## src/rtl/alu_chain_pkg.sv

```systemverilog
// Shared types and constants for the multi-byte ALU sequencer.
package alu_chain_pkg;

    typedef enum logic [1:0] {
        StIdle,
        StRun,
        StDone
    } state_e;

    localparam logic [3:0] ALU_ADD = 4'h0;
    localparam logic [3:0] ALU_SUB = 4'h1;

    // Byte-index counter width; a single-byte build still needs one bit.
    function automatic int unsigned idx_width(input int unsigned nbytes);
        return (nbytes <= 1) ? 1 : $clog2(nbytes);
    endfunction

endpackage

```

## src/rtl/alu_chain.sv

```systemverilog
// Multi-byte sequencer driving an external 8-bit combinational ALU, LSB byte first.
// Optional feature: define ALU_CHAIN_ZERO_EN to build the registered result-is-zero flag.
module alu_chain
    import alu_chain_pkg::*;
#(
    parameter int unsigned NBYTES = 2
) (
    input  logic                  clk,
    input  logic                  rst_n,
    input  logic                  req_valid_i,
    output logic                  req_ready_o,
    input  logic [3:0]            req_op_i,
    input  logic [8*NBYTES-1:0]   req_a_i,
    input  logic [8*NBYTES-1:0]   req_b_i,
    input  logic                  req_cin_i,
    output logic                  rsp_valid_o,
    input  logic                  rsp_ready_i,
    output logic [8*NBYTES-1:0]   rsp_data_o,
    output logic                  rsp_cout_o,
    output logic                  rsp_zero_o,
    output logic [7:0]            alu_a_o,
    output logic [7:0]            alu_b_o,
    output logic                  alu_cin_o,
    output logic [3:0]            alu_sel_o,
    input  logic [7:0]            alu_out_i,
    input  logic                  alu_cout_i
);

    localparam int unsigned IdxW = idx_width(NBYTES);
    localparam int unsigned W    = 8 * NBYTES;

    state_e          state_q;
    logic [IdxW-1:0] idx_q;
    logic            carry_q;
    logic [3:0]      op_q;
    logic [W-1:0]    a_q;
    logic [W-1:0]    b_q;
    logic [W-1:0]    res_q;
    logic [W-1:0]    res_d;
    logic            cout_q;
    logic [7:0]      a_byte;
    logic [7:0]      b_byte;
    logic            running;
    logic            last_byte;

    // Byte select and result write-back share the same index decode.
    always_comb begin
        a_byte = '0;
        b_byte = '0;
        res_d  = res_q;
        for (int unsigned i = 0; i < NBYTES; i++) begin
            if (idx_q == IdxW'(i)) begin
                a_byte           = a_q[8*i +: 8];
                b_byte           = b_q[8*i +: 8];
                res_d[8*i +: 8]  = alu_out_i;
            end
        end
    end

    assign running   = (state_q == StRun);
    assign last_byte = (idx_q == IdxW'(NBYTES - 1));

    assign alu_a_o   = running ? a_byte  : '0;
    assign alu_b_o   = running ? b_byte  : '0;
    assign alu_cin_o = running ? carry_q : 1'b0;
    assign alu_sel_o = running ? op_q    : '0;

    assign req_ready_o = (state_q == StIdle);
    assign rsp_valid_o = (state_q == StDone);
    assign rsp_data_o  = res_q;
    assign rsp_cout_o  = cout_q;

`ifdef ALU_CHAIN_ZERO_EN
    logic zero_q;
    assign rsp_zero_o = zero_q;
`else
    assign rsp_zero_o = 1'b0;
`endif

    always_ff @(posedge clk or negedge rst_n) begin
        if (!rst_n) begin
            state_q <= StIdle;
            idx_q   <= '0;
            carry_q <= 1'b0;
            op_q    <= '0;
            a_q     <= '0;
            b_q     <= '0;
            res_q   <= '0;
            cout_q  <= 1'b0;
`ifdef ALU_CHAIN_ZERO_EN
            zero_q  <= 1'b0;
`endif
        end else begin
            unique case (state_q)
                StIdle: begin
                    if (req_valid_i) begin
                        op_q    <= req_op_i;
                        a_q     <= req_a_i;
                        b_q     <= req_b_i;
                        carry_q <= req_cin_i;
                        idx_q   <= '0;
                        state_q <= StRun;
                    end
                end
                StRun: begin
                    res_q   <= res_d;
                    carry_q <= alu_cout_i;
                    if (last_byte) begin
                        cout_q  <= alu_cout_i;
`ifdef ALU_CHAIN_ZERO_EN
                        zero_q  <= (res_d == '0);
`endif
                        state_q <= StDone;
                    end else begin
                        idx_q <= idx_q + IdxW'(1);
                    end
                end
                StDone: begin
                    if (rsp_ready_i) begin
                        state_q <= StIdle;
                    end
                end
                default: state_q <= StIdle;
            endcase
        end
    end

endmodule
```

## config.mk

```make
export PLATFORM = ihp-sg13g2
export DESIGN_NAME = alu_chain
export DESIGN_NICKNAME = d
export VERILOG_FILES = /design/src/rtl/alu_chain_pkg.sv /design/src/rtl/alu_chain.sv
export SDC_FILE = /design/constraint.sdc
export NUM_CORES = 1
export LEC_CHECK = 0
export BUFFER_PORTS_ARGS = -buffer_cell sg13g2_buf_2
export CAP_MARGIN = 10
export CORE_UTILIZATION = 25
export CTS_CLUSTER_DIAMETER = 100
export DETAILED_ROUTE_END_ITERATION = 8
export PLACE_DENSITY = 0.55
export SETUP_SLACK_MARGIN = 0.02
export SLEW_MARGIN = 20
export SYNTH_ARGS = -nofsm -noshare
export SYNTH_HDL_FRONTEND = slang
export SYNTH_SLANG_ARGS = --single-unit
```

## constraint.sdc

```tcl
create_clock -name clk -period 1.15 [get_ports clk]
set_clock_uncertainty 0.05 [all_clocks]
set_input_delay 0.1725 -clock clk [delete_from_list [all_inputs] [get_ports clk]]
set_output_delay 0.1725 -clock clk [all_outputs]
set_load 0.02 [all_outputs]
```

==> key figures <==
Status
  • Status: finished, violations left
  • Failing checks: max-fanout violations, negative setup slack

Critical path
  • Cell Chain, Critical Path: nand2b_2 -> buf_8 -> a21oi_2 -> buf_8
  • Most used cell, CP: buf_8
  • Slowest cell on crit path: dfrbpq_2
  • CP arrival: between 1000 and 1500 ps
  • Slowest Stage Delay on Critical Path: 200 ps
  • CP Max Fanout: 8
  • R2R cell count: 6
  • Critical Path Source Type: register
  • Crit end category: primary output
  • Worst EP required: 930 ps
  • Reg-to-reg critical path endpoint: a_q[4]
  • Worst R2R Start: state_q[1]
  • Reg2reg setup slack: 100 ps
  • CP Class: reg -> out

Global route
  • Pin count of the biggest net entering global routing: 17
  • Global route hottest layer: Metal2
  • GR Util Metal2: 12.10%
  • Initial antenna violation count: 0
  • Grt Metal3 use: just over 8%
  • Vias in the first global route: roughly 2200
  • Total congestion overflow: 0
  • Metal4 Use GR: 0%
  • First-pass GRT wire length: 15820 um
  • Global-route usage over all layers: 4.995%

Logic synthesis
  • Proportion of synthesized area in mux cells: a little over a fifth
  • Mapped Nets: 246
  • Area share of and/or/nand/nor cells after synthesis: between 10% and 20%
  • Syn Area/Cell: approximately 24 um2
  • Register bit total from synthesis: 57
  • Yosys Warn Count: 1
  • XOR/XNOR share of the synthesized area: 0%
  • Post-Syn Area: between 4000 and 5000 um2
  • Compound-Gate Fraction of Synth Area: about 3.8%
  • Netlist cell types: 21
  • Largest family of logic cells by synthesized area: multiplexers
  • Register area share after synthesis: 60.40%
  • Gate Count Post-Synth: a little under 200

Routing
  • WL final: 10470 um
  • WL Metal3: 4683 um
  • Residual DRC: 0
  • Metal4 routed WL: 7 um
  • Vias: 1937
  • Number of antenna-violating nets in the routed design: 0
  • Drt wl/cell: 27.21 um
  • Vias/cell: 5.031
  • Wl on Metal2: just under 6000 um
  • Initial DRC count: 43
  • TritonRoute pass-1 iters: 3

Die
  • Initial cell density of the core: between 20% and 30%
  • Die ar.: between 20000 and 30000 um2
  • Die H: between 150 and 200 um
  • IO Count: just over 90
  • Die width: around 170 um
  • Core area: 17910 um2
  • Std-Cell Rows: 35
  • Tap cell count: 0

Power and ir drop
  • Pwr per Cell Area: 1365 nW/um2
  • Leak: 735.5 nW
  • Maximum vdd drop: approximately 11000 uV

Finish
  • Commonest non-fill, non-tap cells in the layout: buf_2 (88), dfrbpq_1 (54), mux2_1 (53)
  • Non-filler cells, final: 385
  • Most common cell after layout, fill and taps aside: buf_2
  • NumNets Final: 430
  • Antenna cells: 0
  • Share of layout cells above drive strength 1: 40.78%
  • Util after Layout: 40.31%
  • Area growth, synth to finish: 56.16%
  • # fillers: 1098

CTS
  • Skew-Pair Late Insertion Delay: 330 ps
  • Clk sinks: 57
  • Max clock buf depth: 2
  • CTS buffer count: 17
  • Clk slew on worst S/H paths: about 30 ps
  • CTS root buf: buf_4
  • CTS tree: built
  • H-tree depth: 4

Hold path
  • HP Start: req_valid_i
  • Worst Hold Path EP: state_q[0]
  • Hold/Removal Path Class: in -> reg
  • Hold path depth: 3

Timing
  • Fin crit share: 109.6%
  • Max Transition Viols Final: 0
  • Final min period: 1261 ps
  • Final hold viol count: 0
  • F_max: 793.2 MHz
  • Final Setup Violations: 21
  • Pin slew with the least headroom to its limit: 188.6 ps
  • Setup ws final: -110.7 ps
  • RSZ-0062 raised after global routing: yes
  • Relative slew slack: ~92%
  • Fin Setup TNS: -1334 ps
  • Max-fanout violation count: 1

Placement
  • Port-buffer cells: 89
  • Gpl congestion: 0.5220
  • Placed Instances: 303
  • Dpl hpwl: 7524 um

Run
  • Max-cap violations: 0
-- stage by stage --
stage | hold slack (ps) | power (mW) | worst slack, ps | instance area, um2
2_1_floorplan | 219.5 | 6.398 | 204.1 | 4623
3_3_place_gp | 235.2 | 7.312 | 129.9 | 5521
3_5_place_dp | 256.6 | 7.349 | -43.22 | 5536
4_1_cts | 4.560 | 9.628 | -101.2 | 7009
5_1_grt | 23.65 | 10.36 | -202.4 | 7220
6_report | 29.47 | 9.856 | -110.7 | 7220
-- worst max path at each step --
| stage | slack, ps | cells past startpoint | end | from |
|---|---|---|---|---|
| 2_1_floorplan | 200 | 5 | alu_a_o[4] | state_q[0] |
| 3_3_place_gp | 130 | 6 | a_q[11] | req_valid_i |
| 3_5_place_dp | -40 | 7 | b_q[2] | req_valid_i |
| 4_1_cts | -100 | 4 | alu_a_o[4] | state_q[1] |
| 5_1_grt | -200 | 4 | alu_b_o[4] | state_q[1] |
| 6_report | -110 | 4 | alu_a_o[4] | state_q[1] |
-- kinds of logic after synthesis --
kind of cell | after synthesis
multiplexers | 53
AND/OR/NAND/NOR | 53
other | 1
buffers and inverters | 13
flip-flops | 57
AO/OA/AOI/OAI | 19
-- timing repair --
item	CTS	global route
hold buffers	46	0
gates resized for setup	38	18
cloned	0	0
setup buffers	7	7
pin swaps	7	3
endpoints found under the hold margin	54	0
setup endpoints to repair	30	61
-- final cells by class --
type / count / area (um2) / area share [%]
flip-flops and latches: 57 / 2798 / 38.75
clock buffers: 17 / 391.9 / 5.428
tie cells: 1 / 7.258 / 0.1005
repair buffers: 178 / 2295 / 31.79
clock inverters: 7 / 38.10 / 0.5278
multi-input cells: 125 / 1689 / 23.40
-- synth_stat cells --
library cell / number / area [um2]
and2_1: 5 / 45.36
buf_8: 5 / 117.9
nor2b_2: 1 / 12.70
nor2b_1: 1 / 9.072
nand2_2: 1 / 10.89
dfrbpq_1: 57 / 2792
a21o_1: 1 / 12.70
nor2_1: 1 / 7.258
a21oi_1: 17 / 154.2
buf_2: 1 / 9.072
mux2_1: 53 / 961.6
buf_1: 5 / 36.29
buf_4: 1 / 14.52
nand2b_1: 21 / 190.5
nand2_1: 17 / 123.4
tielo: 1 / 7.258
buf_16: 1 / 45.36
nor3_1: 3 / 27.22
nand2b_2: 1 / 14.52
nor2_2: 2 / 21.77
o21ai_1: 1 / 9.072
-- worst max-delay path, delay by kind of cell (launching register included) --
kind,cells,cell delay (ps)
AO/OA/AOI/OAI,1,100
buffers and inverters,2,230
flip-flops,1,200
AND/OR/NAND/NOR,1,170
-- layer usage --
layer | up-vias | part of all wire [%]
Metal1 | 1086 | -
Metal2 | 849 | 55
Metal3 | 2 | 45
Metal4 | 0 | 0.067
Metal5 | - | 0
-- registers in the layout, summed over array words and instances (netlist names) --
signal / cells
a_q: 16
b_q: 16
rsp_data_o: 16
op_q: 4
state_q: 2
carry_q: 1
idx_q: 1
rsp_cout_o: 1
-- power breakdown --
group	internal, mW	switching, mW
Sequential	4.07	0.348
Clock	1.06	0.619
Combinational	2.21	1.54
Total	7.35	2.51
(Power assumes the default switching activity.)
